--- config.mk ---
export PLATFORM = ihp-sg13g2
export DESIGN_NAME = seg_scan_ctrl
export DESIGN_NICKNAME = d
export VERILOG_FILES = /design/src/rtl/seg_pkg.sv /design/src/rtl/dec7seg_4bits.sv /design/src/rtl/seg_scan_ctrl.sv
export SDC_FILE = /design/constraint.sdc
export NUM_CORES = 1
export LEC_CHECK = 0
export BUFFER_PORTS_ARGS = -buffer_cell sg13g2_buf_2
export CAP_MARGIN = 40
export CORE_UTILIZATION = 33
export CTS_CLUSTER_DIAMETER = 200
export CTS_CLUSTER_SIZE = 5
export DETAILED_ROUTE_END_ITERATION = 10
export MAX_ROUTING_LAYER = Metal4
export SYNTH_ARGS = -nofsm -noshare
export SYNTH_HDL_FRONTEND = slang
export SYNTH_SLANG_ARGS = --single-unit
--- constraint.sdc ---
create_clock -name clk -period 2.3 [get_ports clk]
set_clock_uncertainty 0.05 [all_clocks]
set_input_delay 0.46 -clock clk [delete_from_list [all_inputs] [get_ports clk]]
set_output_delay 0.46 -clock clk [all_outputs]
set_load 0.02 [all_outputs]
--- src/rtl/seg_pkg.sv ---
// Shared constants for the seven-segment scan controller: segment patterns,
// scan FSM state encoding and default timing.
package seg_pkg;

  // Segment patterns are ordered {a,b,c,d,e,f,g}, active-high.
  localparam logic [6:0] SEG_OFF = 7'b0000000;
  localparam logic [6:0] SEG_0   = 7'b1111110;
  localparam logic [6:0] SEG_1   = 7'b0110000;
  localparam logic [6:0] SEG_2   = 7'b1101101;
  localparam logic [6:0] SEG_3   = 7'b1111001;
  localparam logic [6:0] SEG_4   = 7'b0110011;
  localparam logic [6:0] SEG_5   = 7'b1011011;
  localparam logic [6:0] SEG_6   = 7'b1011111;
  localparam logic [6:0] SEG_7   = 7'b1110000;
  localparam logic [6:0] SEG_8   = 7'b1111111;
  localparam logic [6:0] SEG_9   = 7'b1111011;

  localparam int DEF_DWELL     = 50000;
  localparam int DEF_BLANK_CYC = 500;

  typedef enum logic {
    ST_BLANK = 1'b0,
    ST_SHOW  = 1'b1
  } state_t;

endpackage

--- src/rtl/dec7seg_4bits.sv ---
// Shared 4-bit to seven-segment decoder; nibbles above 9 leave the digit dark.
module dec7seg_4bits
  import seg_pkg::*;
(
  input  logic [3:0] bin,
  output logic [6:0] seg
);

  always_comb begin
    seg = SEG_OFF;
    case (bin)
      4'd0:    seg = SEG_0;
      4'd1:    seg = SEG_1;
      4'd2:    seg = SEG_2;
      4'd3:    seg = SEG_3;
      4'd4:    seg = SEG_4;
      4'd5:    seg = SEG_5;
      4'd6:    seg = SEG_6;
      4'd7:    seg = SEG_7;
      4'd8:    seg = SEG_8;
      4'd9:    seg = SEG_9;
      default: seg = SEG_OFF;
    endcase
  end

endmodule

--- src/rtl/seg_scan_ctrl.sv ---
// Multiplexed common-anode display scanner with frame-synchronous value update.
// Optional leading-zero suppression: define SEG_LEADING_ZERO_BLANK_EN.
module seg_scan_ctrl
  import seg_pkg::*;
#(
  parameter int N_DIGITS  = 4,
  parameter int DWELL     = DEF_DWELL,
  parameter int BLANK_CYC = DEF_BLANK_CYC
) (
  input  logic                  clk,
  input  logic                  rst_n,
  input  logic                  load,
  input  logic [4*N_DIGITS-1:0] value,
  output logic                  ready,
  output logic [6:0]            seg,
  output logic [N_DIGITS-1:0]   an
);

  localparam int CNT_MAX = (DWELL > BLANK_CYC) ? DWELL : BLANK_CYC;
  localparam int CNT_W   = (CNT_MAX > 1) ? $clog2(CNT_MAX) : 1;
  localparam int IDX_W   = (N_DIGITS > 1) ? $clog2(N_DIGITS) : 1;

  state_t                state_reg;
  logic [CNT_W-1:0]      cnt_reg;
  logic [IDX_W-1:0]      idx_reg;
  logic [4*N_DIGITS-1:0] disp_val_reg;
  logic [4*N_DIGITS-1:0] pend_val_reg;
  logic                  pend_flag_reg;
  logic [6:0]            seg_reg;
  logic [N_DIGITS-1:0]   an_reg;

  logic                  blank_last;
  logic                  show_last;
  logic                  idx_wrap;
  logic [IDX_W-1:0]      idx_next;
  logic                  frame_commit;
  logic [4*N_DIGITS-1:0] disp_val_next;
  logic [3:0]            dec_nib;
  logic [6:0]            dec_seg;
  logic [N_DIGITS-1:0]   an_show;

  assign blank_last    = (cnt_reg == CNT_W'(BLANK_CYC - 1));
  assign show_last     = (cnt_reg == CNT_W'(DWELL - 1));
  assign idx_wrap      = (idx_reg == IDX_W'(N_DIGITS - 1));
  assign idx_next      = idx_wrap ? '0 : idx_reg + IDX_W'(1);
  assign frame_commit  = (state_reg == ST_SHOW) && show_last && idx_wrap && pend_flag_reg;
  assign disp_val_next = frame_commit ? pend_val_reg : disp_val_reg;

  // On the SHOW->BLANK edge the decoder already looks at the upcoming digit,
  // so seg settles the moment the anodes go dark.
  assign dec_nib = ((state_reg == ST_SHOW) && show_last)
                   ? disp_val_next[{idx_next, 2'b00} +: 4]
                   : disp_val_reg[{idx_reg, 2'b00} +: 4];

  dec7seg_4bits u_dec (
    .bin (dec_nib),
    .seg (dec_seg)
  );

  for (genvar gi = 0; gi < N_DIGITS; gi++) begin : g_an
    logic lit;
    if (gi == 0) begin : g_first
      assign lit = 1'b1;
    end else begin : g_rest
`ifdef SEG_LEADING_ZERO_BLANK_EN
      // Dark when this nibble and every more significant nibble is zero.
      assign lit = |disp_val_reg[4*N_DIGITS-1:4*gi];
`else
      assign lit = 1'b1;
`endif
    end
    assign an_show[gi] = ~((idx_reg == IDX_W'(gi)) & lit);
  end

  always_ff @(posedge clk or negedge rst_n) begin
    if (!rst_n) begin
      state_reg     <= ST_BLANK;
      cnt_reg       <= '0;
      idx_reg       <= '0;
      disp_val_reg  <= '0;
      pend_val_reg  <= '0;
      pend_flag_reg <= 1'b0;
      seg_reg       <= SEG_OFF;
      an_reg        <= '1;
    end else begin
      // A commit only happens while pend_flag is set, i.e. while no load can be
      // accepted, so the two updates below never collide.
      if (load && !pend_flag_reg) begin
        pend_val_reg  <= value;
        pend_flag_reg <= 1'b1;
      end
      case (state_reg)
        ST_BLANK: begin
          seg_reg <= dec_seg;
          if (blank_last) begin
            state_reg <= ST_SHOW;
            cnt_reg   <= '0;
            an_reg    <= an_show;
          end else begin
            cnt_reg <= cnt_reg + CNT_W'(1);
          end
        end
        ST_SHOW: begin
          if (show_last) begin
            state_reg <= ST_BLANK;
            cnt_reg   <= '0;
            idx_reg   <= idx_next;
            an_reg    <= '1;
            seg_reg   <= dec_seg;
            if (frame_commit) begin
              disp_val_reg  <= pend_val_reg;
              pend_flag_reg <= 1'b0;
            end
          end else begin
            cnt_reg <= cnt_reg + CNT_W'(1);
          end
        end
        default: begin
          state_reg <= ST_BLANK;
          cnt_reg   <= '0;
          an_reg    <= '1;
        end
      endcase
    end
  end

  assign ready = !pend_flag_reg;
  assign seg   = seg_reg;
  assign an    = an_reg;

endmodule
* Word level (Yosys, flattened, before mapping)
Memories as Yosys holds them, arrays and structs flattened.
Index checks and enable logic that the tools add are counted.
Widths: inputs -> output; s select.
** Cells by class
- Add/sub/neg operators :: 2
- Equal/unequal tests :: 7
- Shifts and indexed selects :: 2
- Multiplexer cells :: 18
- Bitwise operators :: 5
- Reductions and logical operators :: 8
** Operators with widths (number)
- $mux 16 :: 3
- $pmux 16 s2 :: 1
- $shiftx 16x5->4 :: 2
- $add 16x1->16 const B :: 1
- $eq 16x16->1 const B :: 1
- $eq 16x9->1 const B :: 1
- $pmux 7 s2 :: 1
- $mux 4 :: 3
- $pmux 4 s2 :: 1
- $mux 7 :: 1
- $mux 1 :: 6
- $not 1->1 :: 5
- $eq 2x2->1 const B :: 2
- $logic_and 1x1->1 :: 4
- $reduce_and 2->1 :: 2
- $add 2x1->2 const B :: 1
- $eq 2x1->1 const B :: 1
- $logic_not 2->1 :: 1
- $mux 2 :: 1
- $ne 2x1->1 const B :: 1
- $ne 2x2->1 const B :: 1
- $pmux 1 s2 :: 1
- $logic_not 1->1 :: 1
** Word-level totals
- Register bits :: 63
- Bits in read-only memories :: 112
- Input port bits :: 19
- Output and inout bits :: 12
- Word-level logic and storage cells :: 51
- Memories kept :: 1
** Memories
- (name not given) :: words 16, bits a word 7, read ports 1, clocked after memory_dff 0, wr ports 0, line dec7seg_4bits.sv:11 : case (bin)

* Longest topological paths before layout
Gate-level depths: netlist (run 1).
An unclocked memory read counts as a cell.
- Depth in word-level cells :: 10
- Depth in mapped cells :: 9

* Cells and area by module
From an unflattened synthesis (run 1), not the netlist that was laid out.
** Unflattened totals
- Cells, all modules :: 255
- Area total of the unflattened synthesis :: 5550.2 µm²
** Modules (own cells, without submodules)
- seg_scan_ctrl :: instances 1, cells an instance 230, area an instance 5276.3 µm², seq. area each 3086.3 µm²
- dec7seg_4bits :: instances 1, cells an instance 25, area an instance 273.9 µm², seq. area each 0.0 µm²

* Least setup slack after synthesis (run 1)
Ideal clock, no wire load.
- Path type :: flip-flop to flip-flop
- Start :: register cnt_reg[12]
- End :: register seg_reg[0] (netlist: seg[0])
- Library setup time :: 0.119 ns
- Arrival time :: 1.397 ns
- Required time :: 2.131 ns
- Slack :: 0.734 ns
- Stages on the path, launching flop included :: 9
- Cells stage by stage :: dfrbpq_1 -> nor4_2 -> nand4_1 -> nor4_2 -> buf_8 -> mux2_2 -> or2_1 -> mux2_1 -> a21o_1
** Between the ends
- Longest elaborated chain between the ends :: 10
- Elaborated cells on any way between the ends :: 11
- Those cells by class :: 2 x eq/ne; 1 x shift; 4 x mux; 3 x reduce/logical; 1 x memory
** Ends and longest elaborated chain
- from (decl) :: line seg_scan_ctrl.sv:24 : logic [CNT_W-1:0] cnt_reg;
- from (signal assigned) :: line seg_scan_ctrl.sv:100 : cnt_reg <= cnt_reg + CNT_W'(1);
- from (signal assigned) :: line seg_scan_ctrl.sv:115 : cnt_reg <= cnt_reg + CNT_W'(1);
- $eq 16x16->1 * :: line seg_scan_ctrl.sv:43 : assign show_last = (cnt_reg == CNT_W'(DWELL - 1));
- $logic_and 1x1->1 :: line seg_scan_ctrl.sv:46, seg_scan_ctrl.sv:51
- $logic_and 1x1->1 (2 in a row) :: line seg_scan_ctrl.sv:46 : assign frame_commit = (state_reg == ST_SHOW) && show_last && idx_wrap && pend_flag_reg;
- $mux 16
- $shiftx 16x5->4 :: line seg_scan_ctrl.sv:52 : ? disp_val_next[{idx_next, 2'b00} +: 4]
- $mux 4 :: line seg_scan_ctrl.sv:52
- $mem_v2 16x7
- $mux 7 :: line seg_scan_ctrl.sv:104 : if (show_last) begin
- $pmux 7 s2 :: line seg_scan_ctrl.sv:92 : case (state_reg)
- to (signal assigned) :: line seg_scan_ctrl.sv:94 : seg_reg <= dec_seg;
- to (signal assigned) :: line seg_scan_ctrl.sv:109 : seg_reg <= dec_seg;
- to (decl) :: line seg_scan_ctrl.sv:29 : logic [6:0] seg_reg;
Mark *: on every way between the ends. The rest lies on a longest branch, timed or not. The select of a mux whose other input is x is not followed.
A chain may end at the register's enable or synchronous reset.

* Worst setup path after layout (run 1)
Same ends and word-level chain as after synthesis.

==> results.txt, run 1 <==
register area -> 3090 um^2
worst slew pin tran -> 0.423 ns
Tcrit/Tclk final -> 0.842
Worst setup EP type -> flop
max-fanout violation count -> 1
Initial DRT Pass Iterations -> 4
clock slew at reported path FFs -> 0.03 ns
post-CTS setup buffer count -> 0
Reg2Reg Depth -> 8
Syn Inst Count -> 252
H-tree Lvls -> 4
Max-Cap Viols -> 0
Synth-to-Final Area Change -> 11.8%
area of the multi-input gates -> 2230 um^2
GR Overflow Total -> 0
Worst Setup Slack, final -> 0.364 ns
Clock Latency Late Sink -> 0.33 ns
final setup vio count -> 0
DRT Metal2 WL -> 3820 um
WL Metal3 -> 3890 um
row cnt -> 33
Placer Congestion -> 0.586
reg-to-reg setup timing slack -> 0.36 ns
WS Path Type -> reg -> reg
Die ar. -> 27200 um^2
hold-fix buffers at CTS -> 0
HP Start -> an[2]
post-synthesis sequential area ratio -> 0.554
Root Driver -> buf_4
post-synthesis register bit count -> 63
pwr dens -> 382 nW/um^2
DR WL Metal4 -> 47 um
core area -> 16200 um^2
Worst Path Required -> 2.47 ns
Num CTS Buffers -> 17
antenna-violating nets left -> 0
failing checks -> fanout limit
largest net degree at the start of global routing -> 17
reg-to-reg startpoint -> cnt_reg[12]
# DRC -> 0
Yosys cell types -> 30
Relative slew margins -> 0.831
Worst Hold Path Cells -> 2
DP Worst Slack -> 0.351 ns
Leak -> 658 nW
initial core utilization -> 0.344
Peak VDD IR -> 0.00604 V
final hold vios -> 0
synthesized cell area -> 5570 um^2
CTS tree -> done
initial antenna violation count -> 0
CP startpoint kind -> flop
WL/cell -> 25.3 um
fin crit period -> 1.94 ns
All-Layer GR Usage -> 0.0594
status -> complete, but fails checks
Die Width -> 165 um
Fin Setup TNS -> 0 ns
RSZ-0062 raised after global routing -> no
Resized cells post-CTS -> 0
syn_nets -> 271
Synth Warn # -> 1
Pins Over Slew Limit -> 0
Tap Count -> 0
clock sink total -> 63
Crit Path Max Fanout -> 8
DRT iter0 DRCs -> 56
syn_area_per_cell -> 22.1 um^2
worst hold endpoint -> an[2]
vias -> 1891
final WL -> 7760 um
Top Ports -> 31
first-pass GRT wire length -> 12900 um
PortBufs -> 30
vias in the first global route -> 2085
fill count -> 989
NumNets Final -> 327
DPL Wire Length -> 5930 um
RR Endpoint -> seg[0]
Fmax -> 516 MHz
Ant. Diodes -> 0
clk buf depth -> 2
Die H -> 165 um
hold crit path type -> reg -> reg
Worst EP arrival -> 2.10 ns
via/cell ratio -> 6.16
share of layout cells above drive strength 1 -> 0.199
critical path, stage by stage, from the launching register on:
cell	delay [ns]
dfrbpq_1	0.21
nor4_2	0.23
nand4_1	0.17
nor4_2	0.36
buf_1	0.23
mux2_2	0.23
or2_1	0.11
mux2_1	0.12
a21o_1	0.11
final cells by class:
class | count | area share
Clock buffer | 17 | 0.0630
Clock inverter | 1 | 0.000874
Inverter | 17 | 0.0152
Multi-Input combinational cell | 159 | 0.358
Sequential cell | 63 | 0.496
Timing Repair Buffer | 50 | 0.0676
report_power, final:
group	switching, mW	total, mW	internal (mW)
Combinational	0.0200	0.0502	0.0301
Sequential	0.0129	1.51	1.50
Clock	0.294	0.819	0.524
cell usage after synthesis (all sizes together):
library cell | instances | area share
a21o | 4 | 0.0091
a21oi | 3 | 0.0059
a22oi | 1 | 0.0019
and2 | 9 | 0.015
and3 | 1 | 0.0023
and4 | 1 | 0.0026
buf | 13 | 0.029
dfrbpq | 63 | 0.55
inv | 17 | 0.017
mux2 | 45 | 0.15
mux4 | 8 | 0.055
nand2 | 18 | 0.023
nand2b | 4 | 0.0065
nand3 | 6 | 0.0098
nand4 | 8 | 0.016
nor2 | 7 | 0.0091
nor2b | 4 | 0.0065
nor3 | 3 | 0.0049
nor4 | 5 | 0.014
o21ai | 12 | 0.020
or2 | 2 | 0.0033
xnor2 | 12 | 0.031
xor2 | 6 | 0.016
routing by layer:
metal,GRT usage,part of all wire
Metal3,0.0769,0.50
Metal2,0.0958,0.49
Metal4,0.000337,0.0061
Metal5,-,0
how the worst max path moves through the flow:
stage | cells after the start | slack, ns | endpoint | from
floorplan | 8 | 0.73 | seg[0] | cnt_reg[12]
CTS | 8 | 0.35 | seg[0] | cnt_reg[12]
detailed placement | 8 | 0.35 | seg[0] | cnt_reg[12]
finish | 8 | 0.36 | seg[0] | cnt_reg[12]
global placement | 8 | 0.43 | seg[0] | cnt_reg[12]
global route | 8 | 0.20 | seg[6] | cnt_reg[12]
cells in the final DEF (no fill, tap or decap), types with 2 or more instances in the layout:
cell / n
nor4_2: 2
nor2b_1: 4
a21o_1: 4
nand2b_1: 4
o21ai_1: 12
mux2_2: 8
xor2_1: 6
nand4_1: 8
xnor2_1: 12
buf_2: 32
nor4_1: 3
buf_1: 18
a21oi_1: 2
and2_1: 9
mux2_1: 37
nand2_1: 18
inv_1: 17
mux4_1: 8
nand3_1: 6
nor3_1: 3
buf_8: 16
or2_1: 2
dfrbpq_1: 63
nor2_1: 7
logic make-up after synthesis:
kind of cell           synth area share
AO/OA/AOI/OAI                    0.0365
XOR/XNOR                         0.0469
buffers and inverters            0.0459
flip-flops                        0.554
multiplexers                      0.204
AND/OR/NAND/NOR                   0.112
per-stage QoR:
stage               total power, mW  std cells  area (um^2)  hold WS, ns   util
finish                         2.38        307         6230        0.230  0.385
global route                   2.45        307         6230        0.232  0.385
CTS                            2.40        307         6230        0.236  0.385
detailed placement             1.57        289         5830        0.226  0.360
global placement               1.57        289         5830        0.222  0.360
floorplan                      1.54        252         5570        0.212      -
No activity file was read; power rests on OpenSTA's default activity.
==> run 2: changes to the inputs <==
--- a/config.mk
+++ b/config.mk
@@ -5,6 +5,7 @@
 export SDC_FILE = /design/constraint.sdc
 export NUM_CORES = 1
 export LEC_CHECK = 0
+export ABC_AREA = 1
 export BUFFER_PORTS_ARGS = -buffer_cell sg13g2_buf_2
 export CAP_MARGIN = 40
 export CORE_UTILIZATION = 33
==> constraint.sdc (replaced) <==
create_clock -name clk -period 1.7 [get_ports clk]
set_clock_uncertainty 0.05 [all_clocks]
set_input_delay 0.34 -clock clk [delete_from_list [all_inputs] [get_ports clk]]
set_output_delay 0.34 -clock clk [all_outputs]
set_load 0.02 [all_outputs]
==> results.txt, run 2 <==
status -> complete, but fails checks (unchanged)
failing checks -> fanout limit, setup timing (was fanout limit)
DPL Wire Length -> 7870 um (was 5930 um)
H-tree Lvls -> 4 (unchanged)
WS Path Type -> reg -> reg (unchanged)
Worst Setup Slack, final -> -0.0200 ns (was 0.364 ns)
final hold vios -> 0 (unchanged)
Yosys cell types -> 24 (was 30)
Fmax -> 581 MHz (was 516 MHz)
largest net degree at the start of global routing -> 17 (unchanged)
Syn Inst Count -> 363 (was 252)
initial antenna violation count -> 0 (unchanged)
Relative slew margins -> 0.848 (was 0.831)
hold crit path type -> in -> reg (was reg -> reg)
cell total after placement -> 441 (was 289)
worst slew pin tran -> 0.381 ns (was 0.423 ns)
Tcrit/Tclk final -> 1.01 (was 0.842)
# DRC -> 0 (unchanged)
syn_nets -> 382 (was 271)
max-fanout violation count -> 1 (unchanged)
most frequent cells in the layout -> dfrbpq_1 (59), buf_1 (59), nand2_1 (52), inv_1 (51), buf_2 (38) (was dfrbpq_1 (63), mux2_1 (37), buf_2 (32), nand2_1 (18), buf_1 (18))
ys flop type -> dfrbpq_1 (unchanged)
Num CTS Buffers -> 17 (unchanged)
Synth-to-Final Area Change -> 22.5% (was 11.8%)
Worst EP arrival -> 1.86 ns (was 2.10 ns)
clock sink total -> 63 (unchanged)
post-synthesis register bit count -> 63 (unchanged)
final setup vio count -> 3 (was 0)
fin crit period -> 1.72 ns (was 1.94 ns)
initial core utilization -> 0.338 (was 0.344)
Die H -> 166 um (was 165 um)
synth top area cells -> dfrbpq_1 (55%), nand2_1 (8.2%), inv_1 (5.0%) (was dfrbpq_1 (55%), mux2_1 (12%), mux4_1 (5.5%))
via/cell ratio -> 5.65 (was 6.16)
Top Ports -> 31 (unchanged)
NumNets Final -> 496 (was 327)
PortBufs -> 30 (unchanged)
antenna-violating nets left -> 0 (unchanged)
pwr dens -> 445 nW/um^2 (was 382 nW/um^2)
Die ar. -> 27500 um^2 (was 27200 um^2)
Die Width -> 166 um (was 165 um)
Pins Over Slew Limit -> 0 (unchanged)
DP Worst Slack -> -0.0586 ns (was 0.351 ns)
vias -> 2688 (was 1891)
Clock Latency Late Sink -> 0.33 ns (about the same)
share of layout cells above drive strength 1 -> 0.229 (was 0.199)
Non-Filler Instances -> 476 (was 307)
reg-to-reg setup timing slack -> -0.02 ns (was 0.36 ns)
post-synthesis sequential area ratio -> 0.547 (was 0.554)
top-count cell post-synth -> nand2_1 (was dfrbpq_1)
HP Start -> value[10] (was an[2])
vias in the first global route -> 2821 (was 2085)
Tap Count -> 0 (unchanged)
Synth top area share -> 0.547 (was 0.554)
row cnt -> 34 (was 33)
Max-Cap Viols -> 0 (unchanged)
Placer Congestion -> 0.590 (was 0.586)
core area -> 16700 um^2 (was 16200 um^2)
Worst Hold Path Cells -> 3 (was 2)
Ant. Diodes -> 0 (unchanged)
clk buf depth -> 2 (unchanged)
Final Cell Area -> 6910 um^2 (was 6230 um^2)
synthesized cell area -> 5640 um^2 (was 5570 um^2)
Worst Path Required -> 1.84 ns (was 2.47 ns)
RR Endpoint -> seg[2] (was seg[0])
Worst setup EP type -> flop (unchanged)
first-pass GRT wire length -> 16700 um (was 12900 um)
reg-to-reg startpoint -> cnt_reg[0] (was cnt_reg[12])
All-Layer GR Usage -> 0.0736 (was 0.0594)
CTS tree -> done (unchanged)
syn_area_per_cell -> 15.5 um^2 (was 22.1 um^2)
Commonest cells post-synth -> nand2_1 (64), dfrbpq_1 (63), inv_1 (52), nor2_1 (39) (was dfrbpq_1 (63), mux2_1 (37), nand2_1 (18), inv_1 (16))
leading area contributor after synthesis -> dfrbpq_1 (unchanged)
GR Overflow Total -> 0 (unchanged)
Reg2Reg Depth -> 16 (was 8)
RSZ-0062 raised after global routing -> yes (was no)
DRT iter0 DRCs -> 130 (was 56)
Root Driver -> buf_4 (unchanged)
worst hold endpoint -> pend_val_reg[10] (was an[2])
clock slew at reported path FFs -> 0.03 ns (about the same)
Peak VDD IR -> 0.0117 V (was 0.00604 V)
Crit Path Max Fanout -> 8 (unchanged)
area post-placement -> 6240 um^2 (was 5830 um^2)
Leak -> 644 nW (was 658 nW)
final WL -> 10400 um (was 7760 um)
Initial DRT Pass Iterations -> 4 (unchanged)
fill count -> 1066 (was 989)
Synth Warn # -> 1 (unchanged)
WL/cell -> 21.8 um (was 25.3 um)
CP startpoint kind -> flop (unchanged)
[run 2: worst max-delay path: stages (launching register included)]
cell,delay (ns)
dfrbpq_2,0.19
nand2_2,0.06
nor2b_2,0.06
nand2_2,0.06
nor2_2,0.12
nand3_1,0.14
buf_2,0.15
o21ai_1,0.14
nor2_2,0.07
nor2_2,0.06
nand2_2,0.06
nand2_2,0.07
nand2_2,0.10
buf_1,0.09
nand2_2,0.03
nand3_1,0.08
o21ai_1,0.06
[run 2: cells by family after synthesis]
kind of cell              share of synthesized area
xor gates and xnor gates                     0.0232
buffers and inverters                        0.0650
and+or+nand+nor                               0.268
DFF                                           0.547
muxes                                        0.0129
AOI/OAI and AO/OA                            0.0845
[run 2: worst max path at each step]
stage / startpoint / end / slack [ns] / cells past startpoint
2_1_floorplan: cnt_reg[0] / seg[0] / 0.07 / 16
3_3_place_gp: cnt_reg[9] / seg[4] / -0.03 / 15
3_5_place_dp: cnt_reg[9] / seg[4] / -0.06 / 17
4_1_cts: cnt_reg[6] / seg[0] / 0.003 / 15
5_1_grt: cnt_reg[14] / seg[6] / -0.17 / 17
6_report: cnt_reg[0] / seg[2] / -0.02 / 16
[run 2: layout make-up]
| class | instances | area [um^2] | area share |
|---|---|---|---|
| clock buffers | 17 | 392 | 0.0567 |
| inverters | 52 | 287 | 0.0415 |
| clock inverters | 1 | 5.44 | 0.000787 |
| multi-input cells | 242 | 2280 | 0.330 |
| repair buffers | 101 | 858 | 0.124 |
| flip-flops and latches | 63 | 3090 | 0.447 |
[run 2: routing by layer]
metal / share of wire / wire length, um / global-route usage
Metal2: 0.51 / 5300 / 0.126
Metal3: 0.46 / 4810 / 0.0898
Metal4: 0.024 / 252 / 0.000329
Metal5: 0 / 0 / -
[run 2: repair_timing]
item,4_1_cts,5_1_grt
hold buffers,0,0
setup endpoints to repair,7,9
cloned,0,0
setup buffers,4,13
resized for setup,9,27
pin swaps,7,13
[run 2: metrics by stage]
step                      utilization  power, mW  hold WS [ns]  setup TNS, ns
after detailed placement        0.373       1.99         0.234         -0.286
final                           0.414       3.07         0.135        -0.0327
after CTS                       0.400       3.10         0.118              0
after global routing            0.414       3.16         0.109          -1.12
after floorplan                     -       1.95         0.218              0
after global placement          0.373       1.99         0.233        -0.0716
[run 2: power by group]
part | total [mW] | internal [mW] | switching, mW
Clock | 1.10 | 0.709 | 0.395
Combinational | 0.0380 | 0.0144 | 0.0236
Sequential | 1.93 | 1.93 | 0
==> run 3: changes to the inputs <==
--- a/config.mk
+++ b/config.mk
@@ -5,14 +5,14 @@
 export SDC_FILE = /design/constraint.sdc
 export NUM_CORES = 1
 export LEC_CHECK = 0
-export ABC_AREA = 1
 export BUFFER_PORTS_ARGS = -buffer_cell sg13g2_buf_2
 export CAP_MARGIN = 40
-export CORE_UTILIZATION = 33
+export CORE_UTILIZATION = 53
 export CTS_CLUSTER_DIAMETER = 200
 export CTS_CLUSTER_SIZE = 5
 export DETAILED_ROUTE_END_ITERATION = 10
 export MAX_ROUTING_LAYER = Metal4
+export PLACE_DENSITY = 0.78
 export SYNTH_ARGS = -nofsm -noshare
 export SYNTH_HDL_FRONTEND = slang
 export SYNTH_SLANG_ARGS = --single-unit
==> results.txt, run 3 (same netlist as run 1, synthesis figures left out) <==
Peak VDD IR -> 0.00640 V (was 0.0117 V)
critical path, cell by cell -> nor4_2 -> nand4_1 -> nor4_2 -> buf_2 -> buf_1 -> mux2_2 -> buf_2 -> a21oi_2 -> mux2_1 -> a21o_1 (was nand2_2 -> nor2b_2 -> nand2_2 -> nor2_2 -> nand3_1 -> buf_2 -> o21ai_1 -> nor2_2 -> nor2_2 -> nand2_2 -> nand2_2 -> nand2_2 -> buf_1 -> nand2_2 -> nand3_1 -> o21ai_1)
Tcrit/Tclk final -> 0.958 (was 1.01)
CP startpoint kind -> flop (unchanged)
Die Width -> 138 um (was 166 um)
max-fanout violation count -> 1 (unchanged)
vias in the first global route -> 2091 (was 2821)
clock sink total -> 63 (unchanged)
DRT iter0 DRCs -> 112 (was 130)
hold-fix buffers at CTS -> 0 (unchanged)
antenna-violating nets left -> 0 (unchanged)
first-pass GRT wire length -> 12200 um (was 16700 um)
Initial DRT Pass Iterations -> 4 (unchanged)
worst slew pin tran -> 0.250 ns (was 0.381 ns)
Tap Count -> 0 (unchanged)
reg-to-reg setup timing slack -> 0.07 ns (was -0.02 ns)
Fin Setup TNS -> 0 ns (was -0.0327 ns)
Synth-to-Final Area Change -> 14.9% (was 22.5%)
most frequent cells in the layout -> dfrbpq_1 (61), mux2_1 (37), buf_2 (36), buf_1 (34), nand2_1 (18) (was dfrbpq_1 (59), buf_1 (59), nand2_1 (52), inv_1 (51), buf_2 (38))
Clock Latency Late Sink -> 0.33 ns (about the same)
max incr delay on CP -> 0.22 ns (was 0.19 ns)
WL/cell -> 22.6 um (was 21.8 um)
CTS tree -> done (unchanged)
RSZ-0062 raised after global routing -> yes (unchanged)
clock slew at reported path FFs -> 0.03 ns (about the same)
cell total after placement -> 301 (was 441)
largest net degree at the start of global routing -> 17 (unchanged)
WL Metal3 -> 3540 um (was 4810 um)
Ant. Diodes -> 0 (unchanged)
WS Path Type -> reg -> reg (unchanged)
Slowest-stage cell, CP -> mux2_2 (was dfrbpq_2)
Die ar. -> 18900 um^2 (was 27500 um^2)
# DRC -> 0 (unchanged)
commonest non-fill, non-tap cell in the layout -> dfrbpq_1
Relative slew margins -> 0.900 (was 0.848)
Worst EP arrival -> 1.79 ns (was 1.86 ns)
Top Ports -> 31 (unchanged)
DRT Metal2 WL -> 3820 um (was 5300 um)
NumNets Final -> 348 (was 496)
Non-Filler Instances -> 328 (was 476)
row cnt -> 26 (was 34)
area post-placement -> 5920 um^2 (was 6240 um^2)
Worst Path Required -> 1.86 ns (was 1.84 ns)
failing checks -> fanout limit (was fanout limit, setup timing)
status -> complete, but fails checks (unchanged)
final hold vios -> 0 (unchanged)
Leak -> 270 nW (was 644 nW)
final WL -> 7420 um (was 10400 um)
initial antenna violation count -> 0 (unchanged)
Placer Congestion -> 0.608 (was 0.590)
DR WL Metal4 -> 52 um (was 252 um)
share of layout cells above drive strength 1 -> 0.210 (was 0.229)
initial core utilization -> 0.554 (was 0.338)
vias -> 1949 (was 2688)
Max-Cap Viols -> 0 (unchanged)
Fmax -> 614 MHz (was 581 MHz)
Final Cell Area -> 6400 um^2 (was 6910 um^2)
DPL Wire Length -> 5600 um (was 7870 um)
All-Layer GR Usage -> 0.0798 (was 0.0736)
PortBufs -> 30 (unchanged)
Crit Path Max Fanout -> 7 (was 8)
hold crit path type -> in -> reg (unchanged)
core area -> 10000 um^2 (was 16700 um^2)
Power, Total -> 3.20 mW (was 3.07 mW)
Max Used Layer -> Metal4 (unchanged)
Root Driver -> buf_4 (unchanged)
clk buf depth -> 2 (unchanged)
final setup vio count -> 0 (was 3)
Num CTS Buffers -> 17 (unchanged)
via/cell ratio -> 5.94 (was 5.65)
Worst setup EP type -> flop (unchanged)
Die H -> 138 um (was 166 um)
pwr dens -> 500 nW/um^2 (was 445 nW/um^2)
H-tree Lvls -> 4 (unchanged)
fin crit period -> 1.63 ns (was 1.72 ns)
GR Overflow Total -> 0 (unchanged)
Pins Over Slew Limit -> 0 (unchanged)
-- run 3: cell types whose count changed in the layout (fill, tap and decap cells not counted), sizes merged, moves of 19 or more --
cell / delta
nand2: -57
mux2: +41
nor2: -36
inv: -35
buf: -30
a21oi: -19
-- run 3: metal layers --
layer	vias up	global-route usage
Metal1	1086	-
Metal2	851	0.132
Metal3	12	0.101
Metal4	0	0
Metal5	-	-
-- run 3: report_power, final --
group,switching (mW),total (mW),internal (mW)
clock network,0.380,1.09,0.709
logic,0.0273,0.0697,0.0423
registers,0.0171,2.04,2.02
total,0.424,3.20,2.78
-- run 3: repair_timing --
action	CTS	global route
endpoints found under the setup margin	0	18
gates resized for setup	0	6
setup buffers	0	9
-- run 3: per-stage QoR --
stage | hold slack [ns] | utilization | worst slack, ns
after global placement | 0.222 | 0.589 | 0.0652
after floorplan | 0.212 | - | 0.134
final | 0.146 | 0.637 | 0.0717
after CTS | 0.132 | 0.629 | 0.00406
after global routing | 0.109 | 0.637 | -0.0244
after detailed placement | 0.227 | 0.589 | 0.00793
-- run 3: final cells by class --
type | count | area, um^2
Sequential cell | 63 | 3090
Fill cell | 488 | 3650
Multi-Input combinational cell | 159 | 2230
Inverter | 17 | 94.3
Clock buffer | 17 | 392
Timing Repair Buffer | 71 | 588
Clock inverter | 1 | 5.44
-- run 3: path summary, 6_finish.rpt --
path,end,from,depth (start not counted)
setup / recovery,seg[0],cnt_reg[12],10
max in group asynchronous,cnt_reg[14],rst_n,3
hold reg to reg,an[2],an[2],2
hold / removal,pend_val_reg[4],value[4],2
min in group asynchronous,pend_val_reg[2],rst_n,1
setup reg to reg,seg[0],cnt_reg[12],10
-- run 3: worst max-delay path, delay by kind of cell (launching register included) --
kind	cells	cell delay, ns
buf+inv	3	0.32
compound gates	2	0.17
mux	2	0.33
flops	1	0.19
simple gates	3	0.44
